===== src/rtl/barrel_shift_arbiter_if.sv =====
// Request/result bundle between two requesters, the result consumer and barrel_shift_arbiter.
// master = requesters and consumer side, slave = arbiter side.
interface barrel_shift_arbiter_if;
  logic       req0_valid;
  logic       req0_ready;
  logic [7:0] req0_data;
  logic       req0_dir;
  logic [2:0] req0_shamt;
  logic       req0_rot;

  logic       req1_valid;
  logic       req1_ready;
  logic [7:0] req1_data;
  logic       req1_dir;
  logic [2:0] req1_shamt;
  logic       req1_rot;

  logic       res_valid;
  logic       res_ready;
  logic [7:0] res_data;
  logic       res_id;

  modport master (
    output req0_valid, req0_data, req0_dir, req0_shamt, req0_rot,
    output req1_valid, req1_data, req1_dir, req1_shamt, req1_rot,
    output res_ready,
    input  req0_ready, req1_ready, res_valid, res_data, res_id
  );

  modport slave (
    input  req0_valid, req0_data, req0_dir, req0_shamt, req0_rot,
    input  req1_valid, req1_data, req1_dir, req1_shamt, req1_rot,
    input  res_ready,
    output req0_ready, req1_ready, res_valid, res_data, res_id
  );
endinterface


===== src/rtl/barrel_shift_arbiter.sv =====
// Round-robin arbiter sharing one 8-bit barrel shifter between two requesters.
// Rotates (two shifter passes via PASS2) exist only when BARREL_SHIFT_ARB_ROTATE_EN is defined.
module barrel_shift_arbiter #(
  parameter int unsigned INIT_PRIO = 0
) (
  input logic                   clk,
  input logic                   rst,
  barrel_shift_arbiter_if.slave bus
);

  typedef enum logic [1:0] {StIdle, StPass2, StDone} state_e;

  state_e     state_q;
  logic       prio_q;
  logic       cont_q;
  logic       res_valid_q;
  logic       res_id_q;
  logic [7:0] res_data_q;

  logic       in_idle;
  logic       grant0;
  logic       grant1;
  logic       accept;
  logic [7:0] in_data;
  logic       in_dir;
  logic [2:0] in_shamt;

  logic [7:0] sh_data;
  logic       sh_dir;
  logic [2:0] sh_amt;
  logic [7:0] sh_out;

`ifdef BARREL_SHIFT_ARB_ROTATE_EN
  logic       in_rot;
  logic [7:0] data_q;
  logic       dir_q;
  logic [2:0] shamt_q;
  logic [7:0] partial_q;

  assign in_rot = grant1 ? bus.req1_rot : bus.req0_rot;
`else
  logic unused_rot;
  assign unused_rot = bus.req0_rot ^ bus.req1_rot;
`endif

  // Priority holder wins only when both requesters are valid.
  assign in_idle = (state_q == StIdle) && !rst;
  assign grant0  = bus.req0_valid && (!bus.req1_valid || !prio_q);
  assign grant1  = bus.req1_valid && (!bus.req0_valid || prio_q);
  assign accept  = in_idle && (grant0 || grant1);

  assign bus.req0_ready = in_idle && grant0;
  assign bus.req1_ready = in_idle && grant1;

  assign in_data  = grant1 ? bus.req1_data  : bus.req0_data;
  assign in_dir   = grant1 ? bus.req1_dir   : bus.req0_dir;
  assign in_shamt = grant1 ? bus.req1_shamt : bus.req0_shamt;

  // Shared shifter; select inputs idle at zero whenever its output is not sampled.
  always_comb begin
    sh_data = '0;
    sh_dir  = 1'b0;
    sh_amt  = '0;
    if (accept) begin
      sh_data = in_data;
      sh_dir  = in_dir;
      sh_amt  = in_shamt;
    end
`ifdef BARREL_SHIFT_ARB_ROTATE_EN
    else if (state_q == StPass2) begin
      sh_data = data_q;
      sh_dir  = !dir_q;
      sh_amt  = 3'(4'd8 - {1'b0, shamt_q});
    end
`endif
    sh_out = sh_dir ? (sh_data << sh_amt) : (sh_data >> sh_amt);
  end

  always_ff @(posedge clk) begin
    if (rst) begin
      state_q     <= StIdle;
      prio_q      <= INIT_PRIO[0];
      cont_q      <= 1'b0;
      res_valid_q <= 1'b0;
      res_data_q  <= '0;
      res_id_q    <= 1'b0;
`ifdef BARREL_SHIFT_ARB_ROTATE_EN
      data_q      <= '0;
      dir_q       <= 1'b0;
      shamt_q     <= '0;
      partial_q   <= '0;
`endif
    end else begin
      unique case (state_q)
        StIdle: begin
          if (accept) begin
            res_id_q <= grant1;
            cont_q   <= bus.req0_valid && bus.req1_valid;
`ifdef BARREL_SHIFT_ARB_ROTATE_EN
            data_q   <= in_data;
            dir_q    <= in_dir;
            shamt_q  <= in_shamt;
            if (in_rot && (in_shamt != 3'd0)) begin
              partial_q <= sh_out;
              state_q   <= StPass2;
            end else begin
              res_data_q  <= sh_out;
              res_valid_q <= 1'b1;
              state_q     <= StDone;
            end
`else
            res_data_q  <= sh_out;
            res_valid_q <= 1'b1;
            state_q     <= StDone;
`endif
          end
        end
`ifdef BARREL_SHIFT_ARB_ROTATE_EN
        StPass2: begin
          res_data_q  <= partial_q | sh_out;
          res_valid_q <= 1'b1;
          state_q     <= StDone;
        end
`endif
        StDone: begin
          if (bus.res_ready) begin
            res_valid_q <= 1'b0;
            state_q     <= StIdle;
            // Hand priority over only if the other requester was actually waiting.
            if (cont_q) prio_q <= !res_id_q;
          end
        end
        default: state_q <= StIdle;
      endcase
    end
  end

  assign bus.res_valid = res_valid_q;
  assign bus.res_data  = res_data_q;
  assign bus.res_id    = res_id_q;

endmodule


===== src/flat_wrapper.sv =====
// flat-port wrapper written by rule: the top's interface ports become plain ports
module barrel_shift_arbiter_flat 
#(
  parameter int unsigned INIT_PRIO = 0
)
  (clk, rst, bus_req0_valid, bus_req0_data, bus_req0_dir, bus_req0_shamt, bus_req0_rot, bus_req1_valid, bus_req1_data, bus_req1_dir, bus_req1_shamt, bus_req1_rot, bus_res_ready, bus_req0_ready, bus_req1_ready, bus_res_valid, bus_res_data, bus_res_id);
  barrel_shift_arbiter_if bus_i ();
  input logic clk;
  input logic rst;
  input wire logic [$bits(bus_i.req0_valid)-1:0] bus_req0_valid;
  input wire logic [$bits(bus_i.req0_data)-1:0] bus_req0_data;
  input wire logic [$bits(bus_i.req0_dir)-1:0] bus_req0_dir;
  input wire logic [$bits(bus_i.req0_shamt)-1:0] bus_req0_shamt;
  input wire logic [$bits(bus_i.req0_rot)-1:0] bus_req0_rot;
  input wire logic [$bits(bus_i.req1_valid)-1:0] bus_req1_valid;
  input wire logic [$bits(bus_i.req1_data)-1:0] bus_req1_data;
  input wire logic [$bits(bus_i.req1_dir)-1:0] bus_req1_dir;
  input wire logic [$bits(bus_i.req1_shamt)-1:0] bus_req1_shamt;
  input wire logic [$bits(bus_i.req1_rot)-1:0] bus_req1_rot;
  input wire logic [$bits(bus_i.res_ready)-1:0] bus_res_ready;
  output wire logic [$bits(bus_i.req0_ready)-1:0] bus_req0_ready;
  output wire logic [$bits(bus_i.req1_ready)-1:0] bus_req1_ready;
  output wire logic [$bits(bus_i.res_valid)-1:0] bus_res_valid;
  output wire logic [$bits(bus_i.res_data)-1:0] bus_res_data;
  output wire logic [$bits(bus_i.res_id)-1:0] bus_res_id;
  assign bus_i.req0_valid = bus_req0_valid;
  assign bus_i.req0_data = bus_req0_data;
  assign bus_i.req0_dir = bus_req0_dir;
  assign bus_i.req0_shamt = bus_req0_shamt;
  assign bus_i.req0_rot = bus_req0_rot;
  assign bus_i.req1_valid = bus_req1_valid;
  assign bus_i.req1_data = bus_req1_data;
  assign bus_i.req1_dir = bus_req1_dir;
  assign bus_i.req1_shamt = bus_req1_shamt;
  assign bus_i.req1_rot = bus_req1_rot;
  assign bus_i.res_ready = bus_res_ready;
  assign bus_req0_ready = bus_i.req0_ready;
  assign bus_req1_ready = bus_i.req1_ready;
  assign bus_res_valid = bus_i.res_valid;
  assign bus_res_data = bus_i.res_data;
  assign bus_res_id = bus_i.res_id;
  barrel_shift_arbiter #(.INIT_PRIO(INIT_PRIO)) u_core (.clk(clk), .rst(rst), .bus(bus_i));
endmodule

===== config.mk =====
export PLATFORM = asap7
export DESIGN_NAME = barrel_shift_arbiter_flat
export DESIGN_NICKNAME = d
export VERILOG_FILES = /design/src/rtl/barrel_shift_arbiter_if.sv /design/src/rtl/barrel_shift_arbiter.sv /design/src/flat_wrapper.sv
export SDC_FILE = /design/constraint.sdc
export NUM_CORES = 1
export LEC_CHECK = 0
export BUFFER_PORTS_ARGS = -buffer_cell BUFx4_ASAP7_75t_R
export CAP_MARGIN = 20
export CELL_PAD_IN_SITES_DETAIL_PLACEMENT = 0
export CELL_PAD_IN_SITES_GLOBAL_PLACEMENT = 1
export CORE_UTILIZATION = 40
export CORNER = BC
export CTS_BUF_LIST = BUFx16f_ASAP7_75t_R
export CTS_CLUSTER_SIZE = 12
export DETAILED_ROUTE_END_ITERATION = 8
export PLACE_DENSITY_LB_ADDON = 0.1
export SLEW_MARGIN = 20
export SYNTH_ARGS = -nofsm -noshare
export SYNTH_HDL_FRONTEND = slang
export SYNTH_SLANG_ARGS = --single-unit

===== constraint.sdc =====
# times in ps, capacitances in fF
create_clock -name clk -period 248 [get_ports clk]
set_input_delay 24.8 -clock clk [delete_from_list [all_inputs] [get_ports clk]]
set_output_delay 24.8 -clock clk [all_outputs]
set_load 10 [all_outputs]

==> flow_metrics.env, run 1 <==
export IMPL_synth_top_cells_by_area="DFFHQNx1 (16%), AO21x1 (12%), OA21x2 (10%)"
export IMPL_async_flop_share_pct=0
export IMPL_grt_max_degree=19
export IMPL_syn_cell_area_sq_um=21.5
export IMPL_first_pass_grt_wire_length_microns=823
export IMPL_synthesis_nets=226
export IMPL_dp_hpwl_microns=405
export IMPL_critical_path_max_stage_delay_ps=52
export IMPL_ys_flop_type="DFFHQNx1"
export IMPL_worst_slew_pin_transition_ps=50.5
export IMPL_max_vdd_ir_drop_v=0.00249
export IMPL_finalMaxSlewViolations=0
export IMPL_netlist_instances=195
export IMPL_ctsResizeCount=0
export IMPL_r2r_cells=7
export IMPL_clock_tree_from_tritoncts="done"
export IMPL_yosysSeqAreaShare_pct=16.2
export IMPL_drc_errors=0
export IMPL_synth_area_per_cell_sq_um=0.110
export IMPL_cts_post_setup_buffers_inserted=0
export IMPL_holdPathEnd="u_core.bus.res_valid$_SDFFE_PP0P_"
export IMPL_antenna_violating_nets_post_route=0
export IMPL_clock_sink_count=12
export IMPL_firstDrtPassIters=4
export IMPL_crit_slowest_cell="DFFHQNx1"
export IMPL_dp_worst_setup_slack_ps=10.2
export IMPL_die_w_microns=9.34
export IMPL_synth_seq_cells=12
export IMPL_placementRows=26
export IMPL_first_global_vias=1815
export IMPL_synthDistinctLibCells=32
export IMPL_cts_root_buffer_cell="BUFx16f"
export IMPL_hold_buffers=0
export IMPL_largest_family_of_logic_cells_by_synthesized_area="compound AO/OA/AOI/OAI gates"
export IMPL_critPathTopFamily="compound AO/OA/AOI/OAI gates"
export IMPL_grt_overflow_total=0
export IMPL_synth_top_area_share_pct=16.2
export IMPL_viasPerCell=7.05
export IMPL_layout_area_overhead_vs_synth_pct=26.4
export IMPL_hold_viol=0
export IMPL_cellLeakagePower_nw=18.3
export IMPL_setup_tns_final_ps=0
export IMPL_postRouteWirelength_microns=493
export IMPL_r2r_end="u_core.bus.res_data[1]$_SDFFE_PP0P_"
export IMPL_worstHoldPathType="primary input to flop"
export IMPL_timing_critical_path_buf_inv=0
export IMPL_max_cap_violations=0
export IMPL_holdCritStartpoint="bus_res_ready"
export IMPL_io_pins=43
export IMPL_final_layout_size_suffix_gt1_share_pct=55.6
export IMPL_powerDensity_nw_per_um2=15500
export IMPL_final_critical_path_setup_slack_ps=6.90
export IMPL_synth_compound_area_share_pct=46.9
export IMPL_die_height_microns=9.34
export IMPL_critPathRequiredTime_ps=270
export IMPL_timing_rr_start="u_core.prio_q$_SDFFE_PP0P_"
export IMPL_max_freq_mhz=4150
export IMPL_drtIter0Drc=59
export IMPL_fin_util_pct=53.2
export IMPL_avgRoutedWirePerCell_microns=1.74
export IMPL_htreeDepth=1
export IMPL_startpoint="u_core.prio_q$_SDFFE_PP0P_"
export IMPL_outcome="complete, no violations"
export IMPL_adder_cell_area_share_of_the_yosys_netlist_pct=0
export IMPL_min_path_cells=3
export IMPL_antenna_diode_count=0
export IMPL_fp_dieArea_sq_um=87.2
export IMPL_worstSkewPairLatency_ps=27
export IMPL_simple_gate_fraction_of_synth_area_pct=26.7
export IMPL_setup_viol=0
export IMPL_post_route_period_util_pct=97.2
export IMPL_synthesis_yosys_warnings=1
export IMPL_core_area_sq_um=51.2
export IMPL_vias=2001
export IMPL_initial_core_utilization_pct=42.1
export IMPL_cp_capture_type="flop"
export IMPL_timing_critical_path_arrival_ps=263
export IMPL_crit_path_cell_trace="AND2x2 -> OA21x2 -> AO21x1 -> AO33x2 -> OA221x2 -> OR4x1 -> OA21x2"
export IMPL_yosysTopAreaCell="DFFHQNx1"
export IMPL_unrepaired_setup_endpoints_after_global_routing="false"
export IMPL_timing_final_crit_period_ps=241
export IMPL_place_gp_congestion=0.512
export IMPL_cp_max_fo=9
export IMPL_synth_xor_area_share_pct=0
export IMPL_timing_setup_critical_path_class="flop to flop"
export IMPL_synth_most_common_cell="AO21x1"
export IMPL_timing_critical_path_from_type="flop"
export IMPL_synth_top_cells_by_count="AO21x1 (29), AND2x2 (23), OA21x2 (21)"
export IMPL_nets=265
export IMPL_clkSlewWorstSetupHoldPaths_ps=6
export IMPL_finalClockSkew_ps=0.821
export IMPL_r2r_setup_slack_ps=7
export IMPL_placement_io_buffers=40
export IMPL_global_route_usage_total_pct=7.05
export IMPL_cts_buffers_inserted=3
export IMPL_slew_headroom_pct=84.2
export IMPL_critical_path_top_cell_by_count="OA21x2"
export IMPL_ctsLongestPathBuffers=2
-- worst max path at each step --
| stage | to | slack [ps] | cells past startpoint |
|---|---|---|---|
| after global routing | u_core.bus.res_data[1]$_SDFFE_PP0P_ | 2 | 7 |
| after floorplan | u_core.bus.res_data[1]$_SDFFE_PP0P_ | 21 | 7 |
| after CTS | u_core.bus.res_data[1]$_SDFFE_PP0P_ | 9 | 7 |
| after global placement | u_core.bus.res_data[1]$_SDFFE_PP0P_ | 8 | 7 |
| final | u_core.bus.res_data[1]$_SDFFE_PP0P_ | 7 | 7 |
| after detailed placement | u_core.bus.res_data[1]$_SDFFE_PP0P_ | 10 | 7 |
-- per-stage QoR --
| stage | power (W) | instances | instance area [sq um] | hold WS (ps) |
|---|---|---|---|---|
| floorplan | 0.000241 | 195 | 21.5 | 32.3 |
| global placement | 0.000281 | 281 | 26.3 | 48.9 |
| detailed placement | 0.000281 | 281 | 26.3 | 49.8 |
| CTS | 0.000424 | 284 | 27.2 | 22.5 |
| global route | 0.000435 | 284 | 27.2 | 23.5 |
| finish | 0.000423 | 284 | 27.2 | 23.2 |
-- cells in the final DEF, fill, tap and decap left out, types with 3 or more instances in the layout --
cell type / n
BUFx4: 40
AO21x1: 29
AND2x2: 23
OA21x2: 21
INVx1: 17
AND3x1: 13
DFFHQNx1: 12
OA211x2: 10
AO33x2: 9
NAND2x1: 6
OR2x2: 6
AO221x1: 5
NOR2x1: 5
AO32x1: 5
BUFx3: 5
OR4x1: 3
BUFx16f: 3
-- area by class of cell --
class	instances	area, sq um
sequential	12	3.50
fill	280	24.0
timing repair buffer	45	4.52
multi-input combinational	153	15.8
inverter	19	0.875
tap	52	1.52
clock buffer	3	0.962
-- worst register-to-register path: stages, from the launching register on --
cell and delay, ps:
DFFHQNx1 52, AND2x2 30, OA21x2 22, AO21x1 28
AO33x2 38, OA221x2 28, OR4x1 25, OA21x2 13
-- routing by layer --
metal,part of all wire [%],wire [microns],GRT usage (%)
M5,3.7,18,2.20
M6,0,0,0
M7,0,0,0
M4,8.5,42,2.11
M3,47,231,13.7
M2,41,201,16.2
-- report_power, final --
group / internal (W) / switching [W]
clock network: 0.000110 / 0.0000328
registers: 0.0000889 / 0.00000497
logic: 0.0000872 / 0.0000993
-- sequential cells by signal, summed over array words and instances (netlist names) --
register              count
u_core.cont_q             1
u_core.prio_q             1
u_core.bus.res_data       8
u_core.bus.res_id         1
u_core.bus.res_valid      1
-- cells by family after synthesis --
group / count (synthesis)
AND/OR/NAND/NOR: 63
flip-flops: 12
AO/OA/AOI/OAI: 90
buffers and inverters: 30
Note: power is estimated with default switching activity, not from simulation.
==> run 2: changes to the inputs <==
SETUP_SLACK_MARGIN = 20.0   (was unset)
==> run 2 against run 1 <==
Setup slack improved by 14 ps. Final cell count rose by 1.4%. Die area did not move. Non-clock buffer count rose by 3. Hold slack barely moved. Sequential power barely moved. Critical path depth did not move. Sequential cell count did not move. Largest power group unchanged.
==> flow_metrics.env, run 2 (same netlist as run 1, synthesis figures left out) <==
export IMPL_outcome="complete, no violations"
export IMPL_r2r_setup_slack_ps=21
export IMPL_dp_hpwl_microns=405
export IMPL_final_common_cell="BUFx4"
export IMPL_numPlacedInstances=281
export IMPL_critPathTopFamily="compound AO/OA/AOI/OAI gates"
export IMPL_drc_errors=0
export IMPL_worstHoldPathType="primary input to flop"
export IMPL_timing_final_crit_period_ps=227
export IMPL_die_w_microns=9.34
export IMPL_final_layout_size_suffix_gt1_share_pct=57.6
export IMPL_cp_capture_type="flop"
export IMPL_firstDrtPassIters=4
export IMPL_antenna_violating_nets_post_route=0
export IMPL_switching_power_w=0.000138
export IMPL_final_cell_mix="BUFx4 (40), AO21x1 (28), AND2x2 (23), OA21x2 (22), INVx1 (17)"
export IMPL_clock_sink_count=12
export IMPL_initial_core_utilization_pct=42.1
export IMPL_dp_worst_setup_slack_ps=10.2
export IMPL_ctsLongestPathBuffers=2
export IMPL_htreeDepth=1
export IMPL_share_of_total_power_in_the_clock_network_pct=33.6
export IMPL_power_frac_comb_pct=44.3
export IMPL_drtIter0Drc=53
export IMPL_powerDensity_nw_per_um2=15400
export IMPL_crit_slowest_cell="DFFHQNx2"
export IMPL_place_gp_congestion=0.512
export IMPL_clock_tree_from_tritoncts="done"
export IMPL_critPathRequiredTime_ps=270
export IMPL_io_pins=43
export IMPL_antenna_diode_count=0
export IMPL_timing_critical_path_buf_inv=0
export IMPL_setup_tns_final_ps=0
export IMPL_postRouteWirelength_microns=511
export IMPL_fillCellCount=281
export IMPL_cp_max_fo=9
export IMPL_worstSkewPairLatency_ps=27
export IMPL_critical_path_top_cell_by_count="OA21x2"
export IMPL_core_area_sq_um=51.2
export IMPL_global_route_usage_total_pct=7.31
export IMPL_clkSlewWorstSetupHoldPaths_ps=6
export IMPL_grt_overflow_total=0
export IMPL_max_freq_mhz=4400
export IMPL_placementRows=26
export IMPL_layout_area_overhead_vs_synth_pct=28.3
export IMPL_post_route_period_util_pct=91.6
export IMPL_nets=269
export IMPL_first_pass_grt_wire_length_microns=848
export IMPL_power_sequential_fraction_pct=22.1
export IMPL_slew_headroom_pct=84.4
export IMPL_avgRoutedWirePerCell_microns=1.77
export IMPL_dpl_instance_area_sq_um=26.3
export IMPL_fp_dieArea_sq_um=87.2
export IMPL_grt_max_degree=19
export IMPL_unrepaired_setup_endpoints_after_global_routing="true"
export IMPL_first_global_vias=1858
export IMPL_final_critical_path_setup_slack_ps=20.9
export IMPL_sw_frac_of_total_pct=32.4
export IMPL_finalClockSkew_ps=0.815
export IMPL_cellLeakagePower_nw=18.8
export IMPL_max_vdd_ir_drop_v=0.00249
export IMPL_cts_root_buffer_cell="BUFx16f"
export IMPL_timing_critical_path_arrival_ps=249
export IMPL_cts_buffers_inserted=3
export IMPL_timing_critical_path_from_type="flop"
export IMPL_placement_io_buffers=40
export IMPL_post_layout_nonfiller_instances=288
export IMPL_cellInternalPower_w=0.000288
export IMPL_viasPerCell=7.14
export IMPL_hold_buffers=0
export IMPL_largest_reg_flops=8
export IMPL_final_cell_area_sq_um=27.6
export IMPL_die_height_microns=9.34
export IMPL_vias=2056
export IMPL_crit_path_cell_trace="AND2x2 -> OA21x2 -> AO21x2 -> AO33x2 -> OA221x2 -> OR4x1 -> OA21x2"
export IMPL_worst_slew_pin_transition_ps=49.9
export IMPL_max_cap_violations=0
export IMPL_critical_path_max_stage_delay_ps=49
export IMPL_timing_setup_critical_path_class="flop to flop"
export IMPL_finalMaxSlewViolations=0
export IMPL_hold_viol=0
export IMPL_setup_viol=0
-- run 2: stage by stage --
step,util [%],hold WS [ps],power (W)
after floorplan,-,32.3,0.000241
after global placement,51.3,48.9,0.000281
after detailed placement,51.3,49.8,0.000281
after CTS,53.8,22.5,0.000426
after global routing,54.0,23.5,0.000437
final,54.0,23.2,0.000425
-- run 2: what timing repair did --
item | CTS | global route
resized for setup | 2 | 1
setup endpoints to repair | 6 | 5
pin swaps | 0 | 1
setup buffers | 2 | 1
cloned | 1 | 0
-- run 2: per-layer routing --
| metal | global-route usage [%] | vias to the layer above | wire [microns] |
|---|---|---|---|
| M1 | - | 821 | - |
| M2 | 16.4 | 1088 | 198 |
| M3 | 14.6 | 124 | 248 |
| M4 | 2.11 | 23 | 46 |
| M5 | 2.20 | 0 | 18 |
| M6 | 0 | 0 | 0 |
| M7 | 0 | - | 0 |
-- run 2: area by class of cell --
type	count	area [sq um]	area share, %
multi-input combinational	154	16.0	57.8
timing repair buffer	48	4.78	17.3
sequential	12	3.51	12.7
tap	52	1.52	5.49
clock buffer	3	0.962	3.48
inverter	19	0.875	3.17
-- run 2: worst paths after layout --
path | start | end | cells past startpoint
max | u_core.prio_q$_SDFFE_PP0P_ | u_core.bus.res_data[1]$_SDFFE_PP0P_ | 7
min | bus_res_ready | u_core.bus.res_valid$_SDFFE_PP0P_ | 3
max reg2reg | u_core.prio_q$_SDFFE_PP0P_ | u_core.bus.res_data[1]$_SDFFE_PP0P_ | 7
min reg2reg | u_core.bus.res_data[7]$_SDFFE_PP0P_ | u_core.bus.res_data[7]$_SDFFE_PP0P_ | 2
-- run 2: power groups by stage --
stage | Sequential, W | Clock, W | Combinational [W]
finish | 0.0000939 | 0.000143 | 0.000189
global route | 0.0000943 | 0.000147 | 0.000195
CTS | 0.0000939 | 0.000144 | 0.000188
detailed placement | 0.0000952 | 0 | 0.000186
global placement | 0.0000951 | 0 | 0.000186
floorplan | 0.0000941 | 0 | 0.000147
-- run 2: worst min-delay path: stages --
cell    delay [ps]
BUFx4           14
INVx1            6
AO21x1          15
==> run 3: changes to the inputs <==
CTS_BUF_LIST = BUFx8_ASAP7_75t_R   (was BUFx16f_ASAP7_75t_R)
SKIP_CTS_REPAIR_TIMING = 1   (was unset)
==> run 3 against run 2 <==
Hold slack worse by 5.6 ps. Non-clock buffer count rose by 1. Clock skew about the same. Clock power decreased by 44%. Final cell count rose by 0.69%. Utilization shrank 0.31 points. Combinational power is essentially flat. Cell area shrank 0.58%. Power shrank 14%. Count of clock-buffer cells in the layout stayed put. Register-to-register slack barely moved. Highest routed layer unchanged.
==> flow_metrics.env, run 3 (same netlist as run 1, synthesis figures left out) <==
export IMPL_timing_final_crit_period_ps=228
export IMPL_timing_critical_path_arrival_ps=257
export IMPL_first_pass_grt_wire_length_microns=821
export IMPL_timing_critical_path_buf_inv=0
export IMPL_critPathRequiredTime_ps=277
export IMPL_max_vdd_ir_drop_v=0.00193
export IMPL_nets=271
export IMPL_first_global_vias=1814
export IMPL_critical_path_top_cell_by_count="OA21x2"
export IMPL_cp_max_fo=6
export IMPL_ff_latch_area_sq_um=3.51
export IMPL_holdCritStartpoint="bus_res_ready"
export IMPL_finalClockSkew_ps=0.849
export IMPL_antenna_violating_nets_post_route=0
export IMPL_htreeDepth=1
export IMPL_dp_hpwl_microns=405
export IMPL_clkSlewWorstSetupHoldPaths_ps=9
export IMPL_grt_max_degree=19
export IMPL_hold_viol=0
export IMPL_cp_capture_type="flop"
export IMPL_placementRows=26
export IMPL_die_height_microns=9.34
export IMPL_antenna_diode_count=0
export IMPL_cts_buffers_inserted=3
export IMPL_worstSkewPairLatency_ps=32
export IMPL_cts_root_buffer_cell="BUFx8"
export IMPL_powerDensity_nw_per_um2=13200
export IMPL_clock_tree_from_tritoncts="done"
export IMPL_max_cap_violations=0
export IMPL_r2r_cells=7
export IMPL_dp_worst_setup_slack_ps=10.2
export IMPL_slew_headroom_pct=84.2
export IMPL_avgRoutedWirePerCell_microns=1.79
export IMPL_outcome="complete, no violations"
export IMPL_post_route_period_util_pct=91.9
export IMPL_r2r_end="u_core.bus.res_data[1]$_SDFFE_PP0P_"
export IMPL_r2r_setup_slack_ps=20
export IMPL_setup_tns_final_ps=0
export IMPL_grt_overflow_total=0
export IMPL_fp_dieArea_sq_um=87.2
export IMPL_max_freq_mhz=4390
export IMPL_core_area_sq_um=51.2
export IMPL_worst_slew_pin_transition_ps=50.4
export IMPL_firstDrtPassIters=4
export IMPL_placement_io_buffers=40
export IMPL_crit_path_cell_trace="AND2x4 -> OA21x2 -> AO21x2 -> AO33x2 -> OA221x2 -> OR4x1 -> OA21x2"
export IMPL_timing_setup_critical_path_class="flop to flop"
export IMPL_drtIter0Drc=63
export IMPL_die_w_microns=9.34
export IMPL_post_layout_total_power_w=0.000364
export IMPL_final_layout_size_suffix_gt1_share_pct=57.6
export IMPL_unrepaired_setup_endpoints_after_global_routing="true"
export IMPL_postRouteWirelength_microns=518
export IMPL_min_path_cells=3
export IMPL_place_gp_congestion=0.512
export IMPL_final_common_cell="BUFx4"
export IMPL_cellLeakagePower_nw=18.5
export IMPL_final_critical_path_setup_slack_ps=20.1
export IMPL_holdPathEnd="u_core.bus.res_valid$_SDFFE_PP0P_"
export IMPL_worstHoldPathType="primary input to flop"
export IMPL_ctsLongestPathBuffers=2
export IMPL_clock_sink_count=12
export IMPL_initial_core_utilization_pct=42.1
export IMPL_vias=2063
export IMPL_viasPerCell=7.11
export IMPL_finalMaxSlewViolations=0
export IMPL_setup_viol=0
export IMPL_final_cell_mix="BUFx4 (40), AO21x1 (29), AND2x2 (22), OA21x2 (21), INVx1 (17)"
export IMPL_layout_area_overhead_vs_synth_pct=27.6
export IMPL_critPathTopFamily="compound AO/OA/AOI/OAI gates"
export IMPL_global_route_usage_total_pct=7.08
export IMPL_timing_rr_start="u_core.prio_q$_SDFFE_PP0P_"
export IMPL_fillCellCount=289
export IMPL_drc_errors=0
export IMPL_io_pins=43
export IMPL_critical_path_max_stage_delay_ps=56
export IMPL_timing_critical_path_from_type="flop"
export IMPL_crit_slowest_cell="DFFHQNx2"
export IMPL_multi_input_comb_area_sq_um=16.2
export IMPL_largest_reg_flops=8
[run 3: how the worst max path moves through the flow]
stage,startpoint,to,slack [ps],depth (start not counted)
6_report,u_core.prio_q$_SDFFE_PP0P_,u_core.bus.res_data[1]$_SDFFE_PP0P_,20,7
5_1_grt,u_core.prio_q$_SDFFE_PP0P_,u_core.bus.res_data[1]$_SDFFE_PP0P_,16,7
4_1_cts,u_core.prio_q$_SDFFE_PP0P_,u_core.bus.res_data[1]$_SDFFE_PP0P_,10,7
3_5_place_dp,u_core.prio_q$_SDFFE_PP0P_,u_core.bus.res_data[1]$_SDFFE_PP0P_,10,7
3_3_place_gp,u_core.prio_q$_SDFFE_PP0P_,u_core.bus.res_data[1]$_SDFFE_PP0P_,8,7
2_1_floorplan,u_core.prio_q$_SDFFE_PP0P_,u_core.bus.res_data[1]$_SDFFE_PP0P_,21,7
[run 3: worst min-delay path, cell delays in order]
cell	delay [ps]
BUFx4	14
INVx1	6
AO21x1	15
[run 3: layout make-up]
class | instances | area share (%)
multi-input combinational | 155 | 58.9
timing repair buffer | 49 | 17.7
sequential | 12 | 12.8
tap | 52 | 5.52
inverter | 19 | 3.18
clock buffer | 3 | 1.91
[run 3: layer usage]
| metal | global-route usage, % | routed length [microns] |
|---|---|---|
| M7 | 0 | 0 |
| M4 | 2.25 | 60 |
| M3 | 13.7 | 249 |
| M5 | 2.35 | 20 |
| M2 | 16.1 | 188 |
| M6 | 0 | 0 |
[run 3: through the flow]
step           std cells  area, sq um  util [%]  hold WS [ps]
6_report             290         27.5      53.7          17.6
4_1_cts              284         26.8      52.3          17.1
3_5_place_dp         281         26.3      51.3          49.8
2_1_floorplan        195         21.5         -          32.3
3_3_place_gp         281         26.3      51.3          48.9
5_1_grt              290         27.5      53.7          17.8
[run 3: power breakdown]
part | switching (W) | internal, W | total [W]
clock network | 0.0000250 | 0.0000547 | 0.0000796
registers | 0.00000508 | 0.0000885 | 0.0000936
logic | 0.000101 | 0.0000899 | 0.000191
total | 0.000131 | 0.000233 | 0.000364
